**src/rtl/ht_detect_pkg.sv**
```systemverilog
// Shared types and constants for the UART transmit arbiter.
package ht_detect_pkg;

    localparam int UART_BYTE_W   = 8;
    // Watchdog default: 50 ms at the 12 MHz board clock.
    localparam int TIMEOUT_12MHZ = 600000;

    typedef enum logic [2:0] {
        ST_IDLE      = 3'd0,
        ST_ARB       = 3'd1,
        ST_WAIT_BYTE = 3'd2,
        ST_LAUNCH    = 3'd3,
        ST_WAIT_BUSY = 3'd4,
        ST_WAIT_DONE = 3'd5
    } arb_state_t;

    function automatic int idx_width(input int n);
        return (n > 1) ? $clog2(n) : 1;
    endfunction

endpackage

```
**src/rtl/rr_arbiter.sv**
```systemverilog
// Combinational round-robin pick: first set request scanning upward from rr_ptr+1,
// wrapping modulo N_REQ.
module rr_arbiter
    import ht_detect_pkg::*;
#(
    parameter int N_REQ = 2,
    parameter int IDX_W = idx_width(N_REQ)
) (
    input  logic [N_REQ-1:0] req,
    input  logic [IDX_W-1:0] rr_ptr,
    output logic [N_REQ-1:0] grant,
    output logic [IDX_W-1:0] winner,
    output logic             any
);

    logic [IDX_W-1:0] w_cand [N_REQ];

    genvar gi;
    generate
        for (gi = 0; gi < N_REQ; gi++) begin : g_cand
            // rr_ptr < N_REQ and offset <= N_REQ, so one subtraction wraps it.
            logic [IDX_W:0] w_sum;
            assign w_sum = {1'b0, rr_ptr} + (IDX_W+1)'(gi + 1);
            assign w_cand[gi] = (w_sum >= (IDX_W+1)'(N_REQ))
                              ? IDX_W'(w_sum - (IDX_W+1)'(N_REQ))
                              : w_sum[IDX_W-1:0];
        end
    endgenerate

    always_comb begin
        grant  = '0;
        winner = '0;
        any    = 1'b0;
        for (int k = 0; k < N_REQ; k++) begin
            if (!any && req[w_cand[k]]) begin
                any    = 1'b1;
                winner = w_cand[k];
            end
        end
        if (any) begin
            grant[winner] = 1'b1;
        end
    end

endmodule

```
**src/rtl/uart_tx_arbiter.sv**
```systemverilog
// Frame-granular round-robin sharing of one UART transmitter between N_REQ byte-stream
// requesters, with a per-grant stall watchdog.
module uart_tx_arbiter
    import ht_detect_pkg::*;
#(
    parameter int N_REQ   = 2,
    parameter int TIMEOUT = TIMEOUT_12MHZ
) (
    input  logic                           clk,
    input  logic                           reset,
    input  logic [N_REQ-1:0]               req,
    input  logic [N_REQ-1:0]               byte_valid,
    input  logic [UART_BYTE_W*N_REQ-1:0]   byte_data,
    input  logic [N_REQ-1:0]               byte_last,
    output logic [N_REQ-1:0]               byte_ready,
    output logic [N_REQ-1:0]               grant,
    output logic [UART_BYTE_W-1:0]         tx_data_in,
    output logic                           tx_data_valid,
    input  logic                           bps_en_tx,
    output logic                           timeout_err
);

    localparam int IDX_W = idx_width(N_REQ);
    localparam int WD_W  = $clog2(TIMEOUT + 1);
    localparam logic [WD_W-1:0]  WD_LIMIT = WD_W'(TIMEOUT);
    localparam logic [IDX_W-1:0] RR_INIT  = IDX_W'(N_REQ - 1);

    arb_state_t             r_state,        w_state_next;
    logic [N_REQ-1:0]       r_grant,        w_grant_next;
    logic [IDX_W-1:0]       r_gidx,         w_gidx_next;
    logic [IDX_W-1:0]       r_rr,           w_rr_next;
    logic [WD_W-1:0]        r_wdog,         w_wdog_next;
    logic                   r_last,         w_last_next;
    logic [UART_BYTE_W-1:0] r_tx_data,      w_tx_data_next;
    logic                   r_tx_valid,     w_tx_valid_next;
    logic [N_REQ-1:0]       r_byte_ready,   w_byte_ready_next;
    logic                   r_timeout_err,  w_timeout_err_next;

    logic [UART_BYTE_W-1:0] w_bytes [N_REQ];
    logic [N_REQ-1:0]       w_arb_grant;
    logic [IDX_W-1:0]       w_arb_idx;
    logic                   w_arb_any;
    logic                   w_owner_req;
    logic                   w_owner_valid;
    logic                   w_owner_last;
    logic [WD_W-1:0]        w_wdog_inc;
    logic                   w_wdog_expire;

    genvar gi;
    generate
        for (gi = 0; gi < N_REQ; gi++) begin : g_unpack
            assign w_bytes[gi] = byte_data[gi*UART_BYTE_W +: UART_BYTE_W];
        end
    endgenerate

    rr_arbiter #(
        .N_REQ (N_REQ),
        .IDX_W (IDX_W)
    ) u_rr_arbiter (
        .req    (req),
        .rr_ptr (r_rr),
        .grant  (w_arb_grant),
        .winner (w_arb_idx),
        .any    (w_arb_any)
    );

    assign w_owner_req   = req[r_gidx];
    assign w_owner_valid = byte_valid[r_gidx];
    assign w_owner_last  = byte_last[r_gidx];

    // Saturating increment; the limit itself triggers the forced release.
    assign w_wdog_inc    = (r_wdog == WD_LIMIT) ? r_wdog : r_wdog + WD_W'(1);
    assign w_wdog_expire = (w_wdog_inc == WD_LIMIT);

    always_ff @(posedge clk) begin
        if (reset) begin
            r_state       <= ST_IDLE;
            r_grant       <= '0;
            r_gidx        <= '0;
            r_rr          <= RR_INIT;
            r_wdog        <= '0;
            r_last        <= 1'b0;
            r_tx_data     <= '0;
            r_tx_valid    <= 1'b0;
            r_byte_ready  <= '0;
            r_timeout_err <= 1'b0;
        end else begin
            r_state       <= w_state_next;
            r_grant       <= w_grant_next;
            r_gidx        <= w_gidx_next;
            r_rr          <= w_rr_next;
            r_wdog        <= w_wdog_next;
            r_last        <= w_last_next;
            r_tx_data     <= w_tx_data_next;
            r_tx_valid    <= w_tx_valid_next;
            r_byte_ready  <= w_byte_ready_next;
            r_timeout_err <= w_timeout_err_next;
        end
    end

    always_comb begin
        w_state_next       = r_state;
        w_grant_next       = r_grant;
        w_gidx_next        = r_gidx;
        w_rr_next          = r_rr;
        w_wdog_next        = r_wdog;
        w_last_next        = r_last;
        w_tx_data_next     = r_tx_data;
        w_tx_valid_next    = 1'b0;
        w_byte_ready_next  = '0;
        w_timeout_err_next = 1'b0;

        case (r_state)
            ST_IDLE: begin
                if (|req) begin
                    w_state_next = ST_ARB;
                end
            end

            ST_ARB: begin
                if (w_arb_any) begin
                    w_grant_next = w_arb_grant;
                    w_gidx_next  = w_arb_idx;
                    w_rr_next    = w_arb_idx;
                    w_wdog_next  = '0;
                    w_state_next = ST_WAIT_BYTE;
                end else begin
                    w_grant_next = '0;
                    w_state_next = ST_IDLE;
                end
            end

            ST_WAIT_BYTE: begin
                if (!w_owner_req) begin
                    w_grant_next = '0;
                    w_state_next = ST_IDLE;
                end else if (w_owner_valid && !bps_en_tx) begin
                    w_tx_data_next    = w_bytes[r_gidx];
                    w_byte_ready_next = r_grant;
                    w_last_next       = w_owner_last;
                    w_wdog_next       = '0;
                    w_state_next      = ST_LAUNCH;
                end else begin
                    w_wdog_next = w_wdog_inc;
                    if (w_wdog_expire) begin
                        w_timeout_err_next = 1'b1;
                        w_grant_next       = '0;
                        w_state_next       = ST_IDLE;
                    end
                end
            end

            ST_LAUNCH: begin
                w_tx_valid_next = 1'b1;
                w_state_next    = ST_WAIT_BUSY;
            end

            ST_WAIT_BUSY: begin
                w_wdog_next = w_wdog_inc;
                if (w_wdog_expire) begin
                    w_timeout_err_next = 1'b1;
                    w_grant_next       = '0;
                    w_state_next       = ST_IDLE;
                end else if (bps_en_tx) begin
                    w_state_next = ST_WAIT_DONE;
                end
            end

            ST_WAIT_DONE: begin
                w_wdog_next = w_wdog_inc;
                if (w_wdog_expire) begin
                    w_timeout_err_next = 1'b1;
                    w_grant_next       = '0;
                    w_state_next       = ST_IDLE;
                end else if (!bps_en_tx) begin
                    if (r_last) begin
                        w_grant_next = '0;
                        w_state_next = ST_IDLE;
                    end else begin
                        w_state_next = ST_WAIT_BYTE;
                    end
                end
            end

            default: begin
                w_grant_next = '0;
                w_state_next = ST_IDLE;
            end
        endcase
    end

    assign byte_ready    = r_byte_ready;
    assign grant         = r_grant;
    assign tx_data_in    = r_tx_data;
    assign tx_data_valid = r_tx_valid;
    assign timeout_err   = r_timeout_err;

endmodule

```
**config.mk**
```make
export PLATFORM = ihp-sg13g2
export DESIGN_NAME = uart_tx_arbiter
export DESIGN_NICKNAME = d
export VERILOG_FILES = /design/src/rtl/ht_detect_pkg.sv /design/src/rtl/rr_arbiter.sv /design/src/rtl/uart_tx_arbiter.sv
export SDC_FILE = /design/constraint.sdc
export NUM_CORES = 1
export LEC_CHECK = 0
export BUFFER_PORTS_ARGS = -buffer_cell sg13g2_buf_2
export CAP_MARGIN = 20
export CORE_AREA = 25 25 139 142
export DETAILED_ROUTE_END_ITERATION = 12
export DIE_AREA = 0 0 164 167
export PLACE_DENSITY = 0.5
export SETUP_SLACK_MARGIN = 0.4
export SKIP_LAST_GASP = 1
export SYNTH_ARGS = -nofsm -noshare
export SYNTH_HDL_FRONTEND = slang
export SYNTH_SLANG_ARGS = --single-unit
export TNS_END_PERCENT = 20
```
**constraint.sdc**
```tcl
create_clock -name clk -period 1.9 [get_ports clk]
set_input_delay 0.19 -clock clk [delete_from_list [all_inputs] [get_ports clk]]
set_output_delay 0.19 -clock clk [all_outputs]
set_load 0.1 [all_outputs]
```
**ihp-sg13g2_excerpts/config.mk**
```make
# Some lines of ihp-sg13g2/config.mk
# A value set with ?= is a default, which the design's own settings replace.
export DONT_USE_CELLS += \
sg13g2_lgcp_1 \
sg13g2_sighold \
sg13g2_slgcp_1 \
sg13g2_dfrbp_2
export MIN_ROUTING_LAYER    ?= Metal2
export MAX_ROUTING_LAYER    ?= Metal5
```
**ihp-sg13g2_excerpts/tech.lef**
```lef
# Some lines of ihp-sg13g2/lef/sg13g2_tech.lef
LAYER Metal2
  TYPE ROUTING ;
  DIRECTION VERTICAL ;
  PITCH 0.48 ;
  WIDTH 0.20 ;
END Metal2
LAYER Metal3
  TYPE ROUTING ;
  DIRECTION HORIZONTAL ;
  PITCH 0.42 ;
  WIDTH 0.20 ;
END Metal3
LAYER Metal4
  TYPE ROUTING ;
  DIRECTION VERTICAL ;
  PITCH 0.48 ;
  WIDTH 0.20 ;
END Metal4
LAYER Metal5
  TYPE ROUTING ;
  DIRECTION HORIZONTAL ;
  PITCH 0.42 ;
  WIDTH 0.20 ;
END Metal5
# Some lines of ihp-sg13g2/lef/sg13g2_stdcell.lef
SITE CoreSite
  CLASS CORE ;
  SIZE 0.48 BY 3.78 ;
END CoreSite
```
**ihp-sg13g2_excerpts/setRC.tcl**
```tcl
# Some lines of ihp-sg13g2/setRC.tcl
# kohm/um and pF/um, for estimates until the routed wires are extracted.
set_layer_rc -layer Metal2 -resistance 2.53519E-03 -capacitance 1.69121E-04
set_layer_rc -layer Metal3 -resistance 1.54329E-03 -capacitance 1.82832E-04
set_layer_rc -layer Metal4 -resistance 6.31424E-04 -capacitance 1.66454E-04
set_layer_rc -layer Metal5 -resistance 6.84051E-04 -capacitance 8.57431E-05
set_wire_rc -signal -resistance 2.07259E-03 -capacitance 1.73072E-04
set_wire_rc -clock -resistance 2.48603E-03 -capacitance 1.44812E-04
```
**ihp-sg13g2_excerpts/cells.lib**
```liberty
/* An excerpt, not the whole library; the values are those that the flow read. It holds, for a
   selection of cell families, the type with the most instances after synthesis (run 1). Some cells
   of the worst setup path after layout (run 1) are included. Some of that path's arcs have their
   delay table, in full. Other cells, attributes and tables are omitted. */
/* ihp-sg13g2/lib/sg13g2_stdcell_typ_1p20V_25C.lib */
library (sg13g2_stdcell_typ_1p20V_25C) {
  delay_model : table_lookup;
  capacitive_load_unit (1,pf);
  leakage_power_unit : "1pW";
  time_unit : "1ns";
  voltage_unit : "1V";
  input_threshold_pct_fall : 50;
  input_threshold_pct_rise : 50;
  nom_temperature : 25;
  nom_voltage : 1.2;
  output_threshold_pct_fall : 50;
  output_threshold_pct_rise : 50;
  slew_lower_threshold_pct_fall : 20;
  slew_lower_threshold_pct_rise : 20;
  slew_upper_threshold_pct_fall : 80;
  slew_upper_threshold_pct_rise : 80;
  operating_conditions (sg13g2_stdcell_typ_1p20V_25C) {
    process : 1;
    temperature : 25;
    voltage : 1.2;
  }
  lu_table_template (TIMING_DELAY_7x7ds1) {
    variable_1 : input_net_transition;
    variable_2 : total_output_net_capacitance;
  }
  cell (sg13g2_a21oi_1) {
    area : 9.072;
    cell_leakage_power : 114.477;
    pin (Y) {
      direction : "output";
      function : "!((A1*A2)+B1)";
    }
    pin (A1) {
      direction : "input";
      capacitance : 0.00301392;
    }
    pin (A2) {
      direction : "input";
      capacitance : 0.00304949;
    }
    pin (B1) {
      direction : "input";
      capacitance : 0.00287829;
    }
  }
  cell (sg13g2_buf_4) {
    area : 14.5152;
    pin (X) {
      direction : "output";
      function : "A";
      timing () {
        related_pin : "A";
        timing_sense : positive_unate;
        timing_type : combinational;
        cell_fall (TIMING_DELAY_7x7ds1) {
          index_1 ("0.0186, 0.0966, 0.174, 0.3294, 0.6408, 1.263, 2.5074");
          index_2 ("0.001, 0.0936, 0.156, 0.2592, 0.432, 0.72, 1.2");
          values ( \
            "0.0624446, 0.126646, 0.162059, 0.219971, 0.3164, 0.47678, 0.744084", \
            "0.0998451, 0.165055, 0.200625, 0.258456, 0.354944, 0.515315, 0.782426", \
            "0.124525, 0.191821, 0.227359, 0.285247, 0.381483, 0.541902, 0.809068", \
            "0.159644, 0.231784, 0.267445, 0.325087, 0.421314, 0.581694, 0.848629", \
            "0.206049, 0.287523, 0.324136, 0.381138, 0.476863, 0.636349, 0.903047", \
            "0.260422, 0.356317, 0.393672, 0.451581, 0.546171, 0.704788, 0.970741", \
            "0.316414, 0.433542, 0.476436, 0.536923, 0.632485, 0.792146, 1.05667" \
          );
        }
      }
    }
    pin (A) {
      direction : "input";
      capacitance : 0.00370215;
    }
  }
  cell (sg13g2_dfrbpq_1) {
    area : 48.9888;
    cell_leakage_power : 510.516;
    pin (Q) {
      direction : "output";
      function : "IQ";
      timing () {
        related_pin : "CLK";
        timing_sense : non_unate;
        timing_type : rising_edge;
        cell_rise (TIMING_DELAY_7x7ds1) {
          index_1 ("0.0186, 0.0966, 0.174, 0.3294, 0.6408, 1.263, 2.5074");
          index_2 ("0.001, 0.0234, 0.039, 0.0648, 0.108, 0.18, 0.3");
          values ( \
            "0.156312, 0.221556, 0.264872, 0.336742, 0.456284, 0.655461, 0.98727", \
            "0.193883, 0.259702, 0.303134, 0.374646, 0.494267, 0.693571, 1.02603", \
            "0.219552, 0.28525, 0.328671, 0.400172, 0.519756, 0.718981, 1.05283", \
            "0.258003, 0.323679, 0.367198, 0.438686, 0.558207, 0.75734, 1.0894", \
            "0.313349, 0.378983, 0.422406, 0.494019, 0.613563, 0.812697, 1.14462", \
            "0.389671, 0.455303, 0.498808, 0.570266, 0.689911, 0.889149, 1.22102", \
            "0.492522, 0.55849, 0.601935, 0.673454, 0.793027, 0.992345, 1.32417" \
          );
        }
      }
    }
    pin (CLK) {
      direction : "input";
      capacitance : 0.00276968;
    }
    pin (D) {
      direction : "input";
      capacitance : 0.00141962;
    }
    pin (RESET_B) {
      direction : "input";
      capacitance : 0.00508666;
    }
    ff (IQ,IQN) {
      clear : "RESET_B'";
      clocked_on : "CLK";
      next_state : "D";
    }
  }
  cell (sg13g2_nor2_1) {
    area : 7.2576;
    cell_leakage_power : 82.9235;
    pin (Y) {
      direction : "output";
      function : "!(A+B)";
    }
    pin (A) {
      direction : "input";
      capacitance : 0.00304068;
    }
    pin (B) {
      direction : "input";
      capacitance : 0.00291906;
    }
  }
  cell (sg13g2_nor3_2) {
    area : 16.3296;
    pin (Y) {
      direction : "output";
      function : "!(A+B+C)";
      timing () {
        related_pin : "B";
        timing_sense : negative_unate;
        timing_type : combinational;
        cell_rise (TIMING_DELAY_7x7ds1) {
          index_1 ("0.0186, 0.0966, 0.174, 0.3294, 0.6408, 1.263, 2.5074");
          index_2 ("0.001, 0.0468, 0.078, 0.1296, 0.216, 0.36, 0.6");
          values ( \
            "0.0646975, 0.269395, 0.406645, 0.633352, 1.01275, 1.64505, 2.69874", \
            "0.0892436, 0.298488, 0.43628, 0.663492, 1.04352, 1.67575, 2.72967", \
            "0.103805, 0.324675, 0.46273, 0.689967, 1.07028, 1.70316, 2.75697", \
            "0.121817, 0.374676, 0.516109, 0.744561, 1.12484, 1.75806, 2.81241", \
            "0.144463, 0.459076, 0.61494, 0.853322, 1.23753, 1.87139, 2.92623", \
            "0.178861, 0.584793, 0.771326, 1.04058, 1.44919, 2.09473, 3.1501", \
            "0.233236, 0.762208, 1.00207, 1.33103, 1.8054, 2.50736, 3.5984" \
          );
        }
      }
    }
    pin (A) {
      direction : "input";
      capacitance : 0.00575969;
    }
    pin (B) {
      direction : "input";
      capacitance : 0.0057518;
    }
    pin (C) {
      direction : "input";
      capacitance : 0.00557185;
    }
  }
  cell (sg13g2_o21ai_1) {
    area : 9.072;
    cell_leakage_power : 126.64;
    pin (Y) {
      direction : "output";
      function : "!((A1+A2)*B1)";
    }
    pin (A1) {
      direction : "input";
      capacitance : 0.00337155;
    }
    pin (A2) {
      direction : "input";
      capacitance : 0.0033406;
    }
    pin (B1) {
      direction : "input";
      capacitance : 0.00320963;
    }
  }
}
```
==> Yosys cells after proc, flatten, opt, wreduce, memory -nomap -nowiden <==
Index checks and enable logic that the tools add are counted.
Widths: inputs -> output; s select.
{ "totals": {"reg_bits": 40, "inputBits": 25, "out_inout_bits": 14, "elab_cells": 109} }
{ "classes": {"n_reduce_logical": 16, "magnitude_cmp": 8, "n_mux": 50, "n_addsub": 5, "eq_ne": 15, "bitwise_logic": 5} }
{ "ops": {"columns": ["operator", "count"], "rows": [
  ["$mux 20", 4],
  ["$pmux 20 s3", 1],
  ["$eq 20x20->1 const B", 2],
  ["$mux 3", 8],
  ["$mux 8", 3],
  ["$mux 1", 21],
  ["$add 20x1->20 const B", 1],
  ["$mux 2", 9],
  ["$pmux 3 s6", 1],
  ["$ne 3x3->1 const B", 4],
  ["$pmux 2 s5", 1],
  ["$lt 1x2->1 const B", 4],
  ["$reduce_and 4->1", 2],
  ["$eq 3x2->1 const B", 2],
  ["$eq 3x3->1 const B", 2],
  ["$ge 2x2->1 const B", 3],
  ["$reduce_and 3->1", 2],
  ["$reduce_or 2->1", 3],
  ["$ne 2x2->1 const B", 2],
  ["$ne 4x4->1 const B", 1],
  ["$not 1->1", 4],
  ["$reduce_or 4->1", 1],
  ["$eq 3x1->1 const B", 1],
  ["$logic_and 1x1->1", 3],
  ["12 further kinds", 14]
]} }

==> Logic depth before layout (Yosys ltp) <==
Gate-level depths: netlist (run 1).
{ "logic_depth": {"word_depth": 15, "mapped_depth": 8, "ltp_nobuf": 6} }

==> Hierarchy <==
A second synthesis (run 1) with hierarchy kept.
{ "unflattened": {"hier_cells": 295, "hier_area_um2": 4283.6} }
{ "modules_own_cells": {"columns": ["module", "seq_area_each_um2", "cells_per_inst", "instances", "area_per_inst_um2"], "rows": [
  ["uart_tx_arbiter", 1959.6, 289, 1, 4234.6],
  ["rr_arbiter", 0.0, 6, 1, 49.0]
]} }

==> Worst setup path after synthesis (run 1) <==
OpenSTA, ideal clock, no wires.
{ "synth_timing": {"path_type": "flip-flop to flip-flop", "start": "register r_wdog[4]", "end": "register r_state[2]", "setup_time_ns": 0.122, "t_required_ns": 1.778, "n_path_buf": 0, "arrival_ns": 1.221, "path_stages_with_launch": 7, "synth_period_minus_slack_ns": 1.343, "path_slack_ns": 0.557, "path_cell_list": "dfrbpq_1 -> nand3_1 -> or4_1 -> nor4_2 -> nor2_1 -> nor3_2 -> mux2_1"} }
{ "synth_between": {"elab_chain_cells": 5, "word_cells_on_any_way": 11, "cone_classes": "add/sub: 1; eq/ne: 5; mux: 4; reduce/logical: 1"} }
{ "synth_lines": {"columns": ["element", "line_no", "rtl"], "rows": [
  ["start, declared", "uart_tx_arbiter.sv:32", "logic [WD_W-1:0] r_wdog, w_wdog_next;"],
  ["start signal, assigned", "uart_tx_arbiter.sv:92", "r_wdog <= w_wdog_next;"],
  ["$add 20x1->20 or $eq 20x20->1 (tied branches)", "uart_tx_arbiter.sv:72", "assign w_wdog_inc = (r_wdog == WD_LIMIT) ? r_wdog : r_wdog + WD_W'(1);"],
  ["$mux 20 *", "uart_tx_arbiter.sv:72", null],
  ["$eq 20x20->1 *", "uart_tx_arbiter.sv:73", "assign w_wdog_expire = (w_wdog_inc == WD_LIMIT);"],
  ["$ne 4x4->1 (no source line) (tied with other cells)", null, null],
  ["$reduce_and 4->1 (no source line) or $pmux 3 s6 (tied branches)", null, null],
  ["end signal, assigned", "uart_tx_arbiter.sv:88", "r_state <= w_state_next;"],
  ["end, declared", "uart_tx_arbiter.sv:28", "arb_state_t r_state, w_state_next;"]
]} }
Every way passes the cells marked *; elsewhere a longest branch is shown, timed or not.
A chain may end at the register's enable or synchronous reset.

==> Worst setup path in the final report (run 1) <==
{ "layout_timing": {"start": "register r_wdog[1]", "end": "register r_state[2]"} }
Same word-level chain as after synthesis.

==> The excerpt's cells in the synthesized netlist (run 1) <==
{ "synth_cells_by_type": {"columns": ["cell_type", "count", "area_um2"], "rows": [
  ["nor2_1", 50, 362.9],
  ["dfrbpq_1", 40, 1959.6],
  ["o21ai_1", 31, 281.2],
  ["a21oi_1", 27, 244.9],
  ["nor3_2", 2, 32.7],
  ["buf_4", 2, 29.0],
  ["types not in the excerpt (26)", 158, 1627.2],
  ["total", 310, 4537.5]
]} }

==> Worst setup path after layout (run 1), arc by arc <==
Loads are pin plus wire capacitance. Wire resistance can move a delay away from a plain table lookup.
{ "layout_path_start": {"path_type": "flip-flop to flip-flop", "launch_clk_at_ns": 0.2223} }
{ "layout_path_arcs": {"columns": ["cell_type", "pins", "edge_in_out", "wire_delay_in_ns", "input_slew_ns", "fanout", "output_load_pF", "cell_delay_ns"], "rows": [
  ["dfrbpq_1", "CLK -> Q", "rise -> rise", 0.0000, 0.0405, 8, 0.0342, 0.2622],
  ["nand3_1", "A -> Y", "rise -> fall", 0.0003, 0.1440, 2, 0.0074, 0.1252],
  ["buf_4", "A -> X", "fall -> fall", 0.0000, 0.1001, 4, 0.0264, 0.1187],
  ["nor3_2", "A -> Y", "fall -> rise", 0.0003, 0.0360, 4, 0.0236, 0.1764],
  ["xor2_1", "B -> X", "rise -> rise", 0.0003, 0.1905, 2, 0.0096, 0.1811],
  ["nand3_1", "A -> Y", "rise -> fall", 0.0001, 0.1125, 1, 0.0072, 0.1147],
  ["nor3_2", "B -> Y", "fall -> rise", 0.0001, 0.0933, 3, 0.0207, 0.1778],
  ["mux2_1", "S -> X", "rise -> fall", 0.0004, 0.1621, 1, 0.0023, 0.1938]
]} }
{ "layout_capture": {"arrival_ns": 1.5735, "t_required_ns": 2.0116, "path_slack_ns": 0.4381} }

==> out/qor.csv, run 1 <==
metric,value,unit
later-pin clock latency in the skew report,0.23,ns
final setup vio count,0,
max-fanout violation count,0,
Starting Density,35.32,%
worst endpoint required time,2.01,ns
Hold Path Class,primary input to flop,
largest net degree at the start of global routing,9,
Iter 0 DRT Violations,126,
Pleak,479.0,nW
post-DP HPWL,7527,microns
die height,167,microns
setup TNS,0,ns
die width,164,microns
fmax,684.0,MHz
H-tree depth,3,
Worst IR Drop VDD,5.201,mV
Synth Warn #,1,
number of max-cap violations,0,
GRT Overall Usage,4.890,%
CTS tree,done,
core box area,12850,sq um
Crit path arrival time,1.57,ns
Post-Synthesis Cell Area,4538,sq um
I/O Buffers,38,
max-slew violation count,0,
# IOs,39,
#FFs+latches synth,40,
Fin Clk Skew,0.003638,ns
ANT cells,0,
Antenna Nets Post-Route,0,
drt first pass iters,4,
total wire length,9552,microns
register area,1960,sq um
Synth cell types,32,
Synth Area per Inst,14.64,sq um
WL/cell,23.64,microns
Worst-path clk slew,0.04,ns
unrepaired setup endpoints after global routing,true,
status,"complete, no violations",
placed cell areas,5180,sq um
Power Density,340.2,nW/um^2
vias,2335,
"Hold-fix buffers, CTS",0,
global-route wire length before repair,15160,microns
gpl congestion,0.5060,
DRC Markers,0,
shortest period the worst path allows,1.462,ns
share of layout cells above drive strength 1,15.35,%
initial antenna violation count,0,
P&R area growth vs syn,18.47,%
Fin. Hold Viols,0,
worst setup path category,flop to flop,
vias in the first global route,2372,
fillers,836,
DIE AREA,27390,sq um
Vias/cell,5.780,
hold_ws,0.1562,ns
Max clock buf depth,2,
largest fanout on the critical path,8,
"most common cell after layout, fill and taps aside",nor2_1,
Worst-Margin Slew,0.2641,ns
startpoint types,flop,
Num CTS Buffers,9,
Slew headroom,89.47,%
Nets,431,
total gr overflow,0,
Synth Instances,310,
clock sinks,40,
sequential area share after synthesis,43.19,%
Final Cycle Share,76.94,%
"commonest cells after routing, fill and taps aside","nor2_1, dfrbpq_1, tiehi, buf_2, o21ai_1",
Multi-input gate area,2344,sq um
n_taps,0,
row count,30,
clock root buffer,buf_4,
Final Cell Area,5376,sq um
Worst Setup End Kind,flop,
final cells by class:
cell class | instances | area share, %
clock buffer | 9 | 2.430
inverter | 15 | 1.519
multi-input combinational | 238 | 43.60
sequential | 40 | 36.45
tie | 40 | 5.400
timing repair buffer | 62 | 10.60
worst max-delay path: stages, from the launching register on:
cell      delay [ns]
dfrbpq_1        0.26
nand3_1         0.13
buf_4           0.12
nor3_2          0.18
xor2_1          0.18
nand3_1         0.11
nor3_2          0.18
mux2_1          0.19
cell usage after synthesis:
cell type	instances	area [sq um]
xnor2_1	1	14.52
a22oi_1	9	97.64
o21ai_1	31	281.2
or4_1	2	29.03
and2_1	9	81.65
buf_2	1	9.072
nand3b_1	4	50.80
a21oi_1	27	244.9
buf_1	12	87.09
nor3_1	18	163.3
a21o_1	3	38.10
nor2_1	50	362.9
or2_1	1	9.072
nand4_1	13	141.5
dfrbpq_1	40	1960
nor4_2	3	65.32
nor2b_1	13	117.9
inv_1	15	81.65
nor3_2	2	32.66
mux2_2	2	39.92
buf_8	1	23.59
nand3_1	11	99.79
nand2_1	15	108.9
nor2_2	1	10.89
and3_1	2	25.40
and4_1	1	14.52
nor4_1	3	32.66
tiehi	1	7.258
mux2_1	13	235.9
buf_4	2	29.03
nand2b_1	3	27.22
xor2_1	1	14.52
logic make-up (layout without fill, tap and decap cells):
group / Yosys count / count (layout) / share of synthesized area, %
simple gates: 151 / 151 / 30.27
mux: 15 / 15 / 6.078
xor+xnor: 2 / 2 / 0.6398
compound gates: 70 / 70 / 14.59
flops: 40 / 40 / 43.19
buf+inv: 31 / 86 / 5.078
other cells: 1 / 40 / 0.1599
power by group:
group / internal, mW / switching, mW
Clock: 0.174 / 0.190
Combinational: 0.105 / 0.176
Sequential: 1.17 / 0.0188
flip-flops by register name, indices dropped and copies added, names as in the netlist:
name and flops:
timeout_err 1, r_last 1, r_rr 1, grant 2
r_gidx 1, r_state 3, r_wdog 20, byte_ready 2
tx_data_in 8, tx_data_valid 1
metrics by stage:
| step | cells | power, mW | setup slack [ns] | utilization, % |
|---|---|---|---|---|
| 2_1_floorplan | 349 | 1.386 | 0.5569 | - |
| 3_3_place_gp | 389 | 1.476 | 0.3228 | 40.32 |
| 3_5_place_dp | 389 | 1.477 | 0.3343 | 40.32 |
| 4_1_cts | 403 | 1.849 | 0.3824 | 41.74 |
| 5_1_grt | 404 | 1.919 | 0.3092 | 41.85 |
| 6_report | 404 | 1.829 | 0.4381 | 41.85 |
repair_timing:
item                                   4_1_cts  5_1_grt
cloned                                       0        0
setup endpoints to repair                    5       23
setup buffers                                5        1
gates resized for setup                      0        3
pin swaps                                    2        1
endpoints found under the hold margin        0        0
per-layer routing:
metal | share of wire (%) | GRT usage (%) | vias to the layer above | wire, microns
Metal1 | - | - | 1266 | -
Metal2 | 53 | 12.05 | 1037 | 5078
Metal3 | 44 | 7.850 | 32 | 4240
Metal4 | 2.4 | 0.06498 | 0 | 233
Metal5 | 0 | 0 | - | 0
path summary, 6_finish.rpt:
check             depth (start not counted)       from  slack, ns            end
setup / recovery                          7  r_wdog[1]       0.44     r_state[2]
hold / removal                            2      reset       0.16         r_gidx
setup reg to reg                          7  r_wdog[1]       0.44     r_state[2]
hold reg to reg                           1   grant[0]       0.29  byte_ready[0]
No activity file was read; power rests on OpenSTA's default activity.
==> inputs of run 2 (changes only) <==
- ABC_AREA: unset -> 1
- CORE_AREA: 25 25 139 142 -> 25 25 137 140
- DIE_AREA: 0 0 164 167 -> 0 0 162 165
- clock period: 1.9 -> 1.4 ns (I/O delays scaled with it)
==> run 2 against run 1 <==
Against the previous run:
- the run now ends with negative setup slack unresolved
- die area shrank 2.4%
- global-route usage up 0.41 points
- sequential power is 47% higher
- core utilization grew 7.2 points
- routed wire length rose by 3.5%
- clock-buffer cell count rose by 7
- non-clock buffer count grew 103
- largest power group unchanged
==> out/qor.csv, run 2 <==
metric,value,unit
status,"finished, violations left",
failing checks,negative setup slack,
DIE AREA,26730,sq um
ANT cells,0,
hold path start,reset,
Synth Warn #,1,
sequential area share after synthesis,44.34,%
"commonest cells after routing, fill and taps aside","buf_1, buf_2, inv_1",
GRT Overall Usage,5.301,%
most frequent cell after synthesis,nand2_1,
final setup vio count,13,
Yosys top cell by area,dfrbpq_1,
Worst Setup End Kind,flop,
# IOs,39,
#FFs+latches synth,40,
Iter 0 DRT Violations,145,
crit path from,r_wdog[2],
Worst IR Drop VDD,7.162,mV
unrepaired setup endpoints after global routing,true,
Pleak,410.9,nW
fmax,502.0,MHz
Fin Clk Skew,0.004997,ns
Synth cell types,26,
predominant post-synthesis flop cell,dfrbpq_1,
Vias/cell,4.841,
Inst Count DP,498,
Worst-path clk slew,0.05,ns
DRC Markers,0,
slowest cell delay on critical path,0.20,ns
initial antenna violation count,0,
die height,165,microns
Post-synth top cells,"nand2_1, inv_1, nor2_1, dfrbpq_1, a21oi_1",
H-tree depth,3,
max-slew violation count,0,
shortest period the worst path allows,1.992,ns
total wire length,9887,microns
worst endpoint required time,1.53,ns
Final WS setup,-0.5921,ns
placed cell areas,5679,sq um
Power Total,3.371,mW
P&R area growth vs syn,40.11,%
hold_ws,0.04860,ns
Antenna Nets Post-Route,0,
core box area,12630,sq um
Power Density,544.3,nW/um^2
Final Cycle Share,142.3,%
Nets,566,
"Most flops, register",r_wdog,
clock root buffer,buf_4,
sequence of cells on the critical path,inv_2 -> nor3_2 -> nand3_1 -> nor3_2 -> nand3_1 -> nor3_2 -> buf_2 -> nand4_1 -> xnor2_1 -> nand3_1 -> buf_4 -> nand2_2 -> nand3_1 -> buf_2 -> nor3_2 -> nor2_2,
Post-Synthesis Cell Area,4420,sq um
largest cells by area after synthesis,"dfrbpq_1, nand2_1, a21oi_1, nor2_1, inv_1",
Final Cell Area,6193,sq um
clock sinks,40,
max-fanout violation count,0,
"Hold-fix buffers, CTS",0,
Hold Path Class,primary input to flop,
share of layout cells above drive strength 1,17.22,%
Slew headroom,91.15,%
"non-filler cells, final",546,
Starting Density,35.00,%
I/O Buffers,38,
post-place setup slack,-0.6329,ns
Fin. Hold Viols,0,
startpoint types,flop,
drt first pass iters,4,
total gr overflow,0,
Slowest cell on crit path,dfrbpq_2,
vias in the first global route,2721,
post-DP HPWL,7594,microns
largest net degree at the start of global routing,9,
WL/cell,18.11,microns
Worst-Margin Slew,0.2220,ns
post-synth top area share,44.34,%
Num CTS Buffers,9,
Synth Instances,337,
max reg flops,20,
CTS tree,done,
reg2reg start,r_wdog[2],
n_taps,0,
later-pin clock latency in the skew report,0.24,ns
Max clock buf depth,2,
vias,2643,
Synth Area per Inst,13.12,sq um
Crit path arrival time,2.12,ns
gpl congestion,0.5049,
number of max-cap violations,0,
die width,162,microns
row count,30,
"most common cell after layout, fill and taps aside",buf_1,
worst setup path category,flop to flop,
largest fanout on the critical path,6,
global-route wire length before repair,15910,microns
run 2: cell count changes in the layout (fill, tap and decap cells not counted), sizes merged, moves of 5 or more:
cell | previous run | this run
buf | 71 | 181
nand3 | 11 | 20
mux2 | 15 | 0
inv | 15 | 48
o21ai | 31 | 16
a22oi | 9 | 14
and2 | 9 | 2
nor2 | 51 | 43
a21oi | 27 | 33
nand2 | 15 | 56
nand4 | 13 | 6
run 2: final timing paths:
check | endpoint | slack [ns] | cells past startpoint
worst max-delay path | r_state[1] | -0.59 | 16
worst min-delay path | tx_data_valid | 0.05 | 2
worst max register to register | r_state[1] | -0.59 | 16
worst min register to register | byte_ready[1] | 0.33 | 2
run 2: logic make-up (layout without fill, tap and decap cells):
group | after synthesis | after routing | share of synthesized area (%)
flops | 40 | 40 | 44.34
xor+xnor | 5 | 5 | 1.642
simple gates | 169 | 169 | 32.31
other cells | 1 | 40 | 0.1642
buf+inv | 59 | 229 | 8.047
compound gates | 63 | 63 | 13.50
run 2: layout make-up:
cell class / count / area [sq um]
multi-input cells: 237 / 2199
clock buffers: 16 / 181.4
flip-flops and latches: 40 / 1965
inverters: 48 / 268.5
repair buffers: 165 / 1288
fillers: 836 / 6436
tie cells: 40 / 290.3
run 2: power by group:
part | switching (mW) | internal (mW)
logic | 0.702 | 0.353
registers | 0.0476 | 1.68
clock network | 0.298 | 0.292
run 2: per-stage QoR:
| step | util (%) | setup TNS (ns) |
|---|---|---|
| after floorplan | - | -1.981 |
| after global placement | 44.97 | -3.346 |
| after detailed placement | 44.97 | -4.249 |
| after CTS | 48.16 | -4.828 |
| after global routing | 49.04 | -9.754 |
| final | 49.04 | -4.738 |
run 2: critical path, delay by kind of cell, from the launching register on:
kind | cells | cell delay (ns)
AND/OR/NAND/NOR | 11 | 1.17
XOR/XNOR | 1 | 0.13
flip-flops | 1 | 0.20
buffers and inverters | 4 | 0.38
run 2: what timing repair did:
action | CTS | global route
setup buffers | 25 | 7
pin swaps | 5 | 6
setup endpoints to repair | 37 | 39
resized for setup | 7 | 16
cloned | 0 | 0
run 2: routing by layer:
metal	global-route usage, %	vias to the layer above	wire length, microns
Metal1	-	1509	-
Metal2	13.49	1089	5434
Metal3	8.285	45	4220
Metal4	0.08690	0	233
Metal5	0	-	0
==> inputs of run 3 (changes only) <==
- ABC_AREA: 1 -> unset
- CORE_AREA: 25 25 137 140 -> 25 25 139 142
- CTS_BUF_LIST: unset -> sg13g2_buf_8
- DIE_AREA: 0 0 162 165 -> 0 0 164 167
==> run 3 against run 2 <==
Against the previous run:
- clock power up 36%
- core utilization down 2.7 points
- global-route usage down 0.43 points
- clock-buffer cell count down 7
- final cell count down 17%
- register-to-register slack better by 0.65 ns
- sequential power down 7%
- routed wire length down 0.87%
- the flow now finishes without violations
- via count down 5.0%
- non-clock buffer count down 63
==> out/qor.csv, run 3 (same netlist as run 1, synthesis figures left out) <==
metric,value,unit
placed cell areas,5371,sq um
gpl congestion,0.5179,
Worst Setup End Kind,flop,
setup TNS,0,ns
shortest period the worst path allows,1.346,ns
total gr overflow,0,
final setup vio count,0,
vias,2511,
Power Total,2.865,mW
"Most flops, register",r_wdog,
worst setup path category,flop to flop,
Vias/cell,5.568,
max reg flops,20,
fillers,823,
I/O Buffers,38,
Fin. Hold Viols,0,
row count,30,
vias in the first global route,2481,
P&R area growth vs syn,31.27,%
Crit path arrival time,1.40,ns
WL/cell,21.73,microns
post-DP HPWL,7570,microns
Num CTS Buffers,9,
total wire length,9801,microns
"commonest cells after routing, fill and taps aside","buf_1, nor2_1, buf_2",
post-layout util,46.37,%
fmax,742.9,MHz
startpoint types,flop,
worst endpoint required time,1.45,ns
max-slew violation count,0,
DIE AREA,27390,sq um
global-route wire length before repair,15300,microns
die width,164,microns
Final WS setup,0.05394,ns
GRT Overall Usage,4.872,%
unrepaired setup endpoints after global routing,true,
number of max-cap violations,0,
post-place setup slack,-0.02029,ns
share of layout cells above drive strength 1,21.73,%
# IOs,39,
clock sinks,40,
Worst-Margin Slew,0.2448,ns
clock root buffer,buf_8,
Final Cycle Share,96.15,%
Final Cell Area,5957,sq um
max-fanout violation count,0,
ANT cells,0,
"most common cell after layout, fill and taps aside",buf_1,
CTS tree,done,
"Hold-fix buffers, CTS",0,
initial antenna violation count,0,
Iter 0 DRT Violations,142,
largest net degree at the start of global routing,9,
n_taps,0,
core box area,12850,sq um
later-pin clock latency in the skew report,0.17,ns
Nets,471,
Hold Path Class,primary input to flop,
drt first pass iters,4,
Fin Clk Skew,0.003029,ns
status,"complete, no violations",
Starting Density,35.32,%
Slew headroom,90.24,%
Worst-path clk slew,0.03,ns
die height,167,microns
Worst IR Drop VDD,8.933,mV
DRC Markers,0,
Antenna Nets Post-Route,0,
Pleak,450.5,nW
Max clock buf depth,2,
H-tree depth,3,
Power Density,481.0,nW/um^2
largest fanout on the critical path,4,
-- run 3: changes by cell type in the layout (fill, tap and decap cells not counted), moves of 8 or more --
cell      change
buf_8        +13
nand2_2      -13
buf_1        -77
mux2_1       +13
o21ai_1      +15
dfrbpq_1     -11
buf_4         -8
inv_1        -22
nand2_1      -28
nand3_1       -9
nor2_1       +11
a21oi_1       -8
dfrbpq_2     +11
-- run 3: worst paths after layout --
| check | start | endpoint | slack [ns] | cells past startpoint |
|---|---|---|---|---|
| worst min-delay path | reset | r_last | 0.17 | 2 |
| worst max-delay path | r_wdog[10] | r_state[2] | 0.05 | 7 |
| worst min register to register | grant[1] | byte_ready[1] | 0.29 | 1 |
| worst max register to register | r_wdog[10] | r_state[2] | 0.05 | 7 |
-- run 3: layout make-up --
class | instances | area [sq um] | share of cell area [%]
Clock buffer | 9 | 212.3 | 3.564
Clock inverter | 7 | 38.10 | 0.6397
Inverter | 15 | 81.65 | 1.371
Multi-Input combinational cell | 238 | 2406 | 40.39
Sequential cell | 40 | 1985 | 33.32
Tie cell | 40 | 290.3 | 4.874
Timing Repair Buffer | 102 | 943.5 | 15.84
-- run 3: layer usage --
layer	vias to the layer above	global-route usage, %	wire length, microns
Metal1	1355	-	-
Metal2	1101	12.13	5339
Metal3	53	7.682	4177
Metal4	2	0.1137	267
Metal5	-	0	16
-- run 3: critical path, stage by stage, from the launching register on --
cell	delay [ns]
dfrbpq_2	0.19
nand4_1	0.18
buf_1	0.12
nor4_2	0.16
mux2_2	0.16
nand2_2	0.05
nor3_2	0.16
mux2_1	0.20
-- run 3: power by group --
part / switching, mW / internal (mW)
Combinational: 0.263 / 0.188
Sequential: 0.0207 / 1.59
Clock: 0.314 / 0.487
-- run 3: timing repair --
item                       4_1_cts  5_1_grt
gates resized for setup         25        7
setup buffers                   19        3
pin swaps                       20        8
setup endpoints to repair       37       38
-- run 3: through the flow --
stage	instances	hold slack, ns
floorplan	349	0.2969
global placement	413	0.2785
detailed placement	413	0.2864
CTS	448	0.1613
global route	451	0.1651
finish	451	0.1715
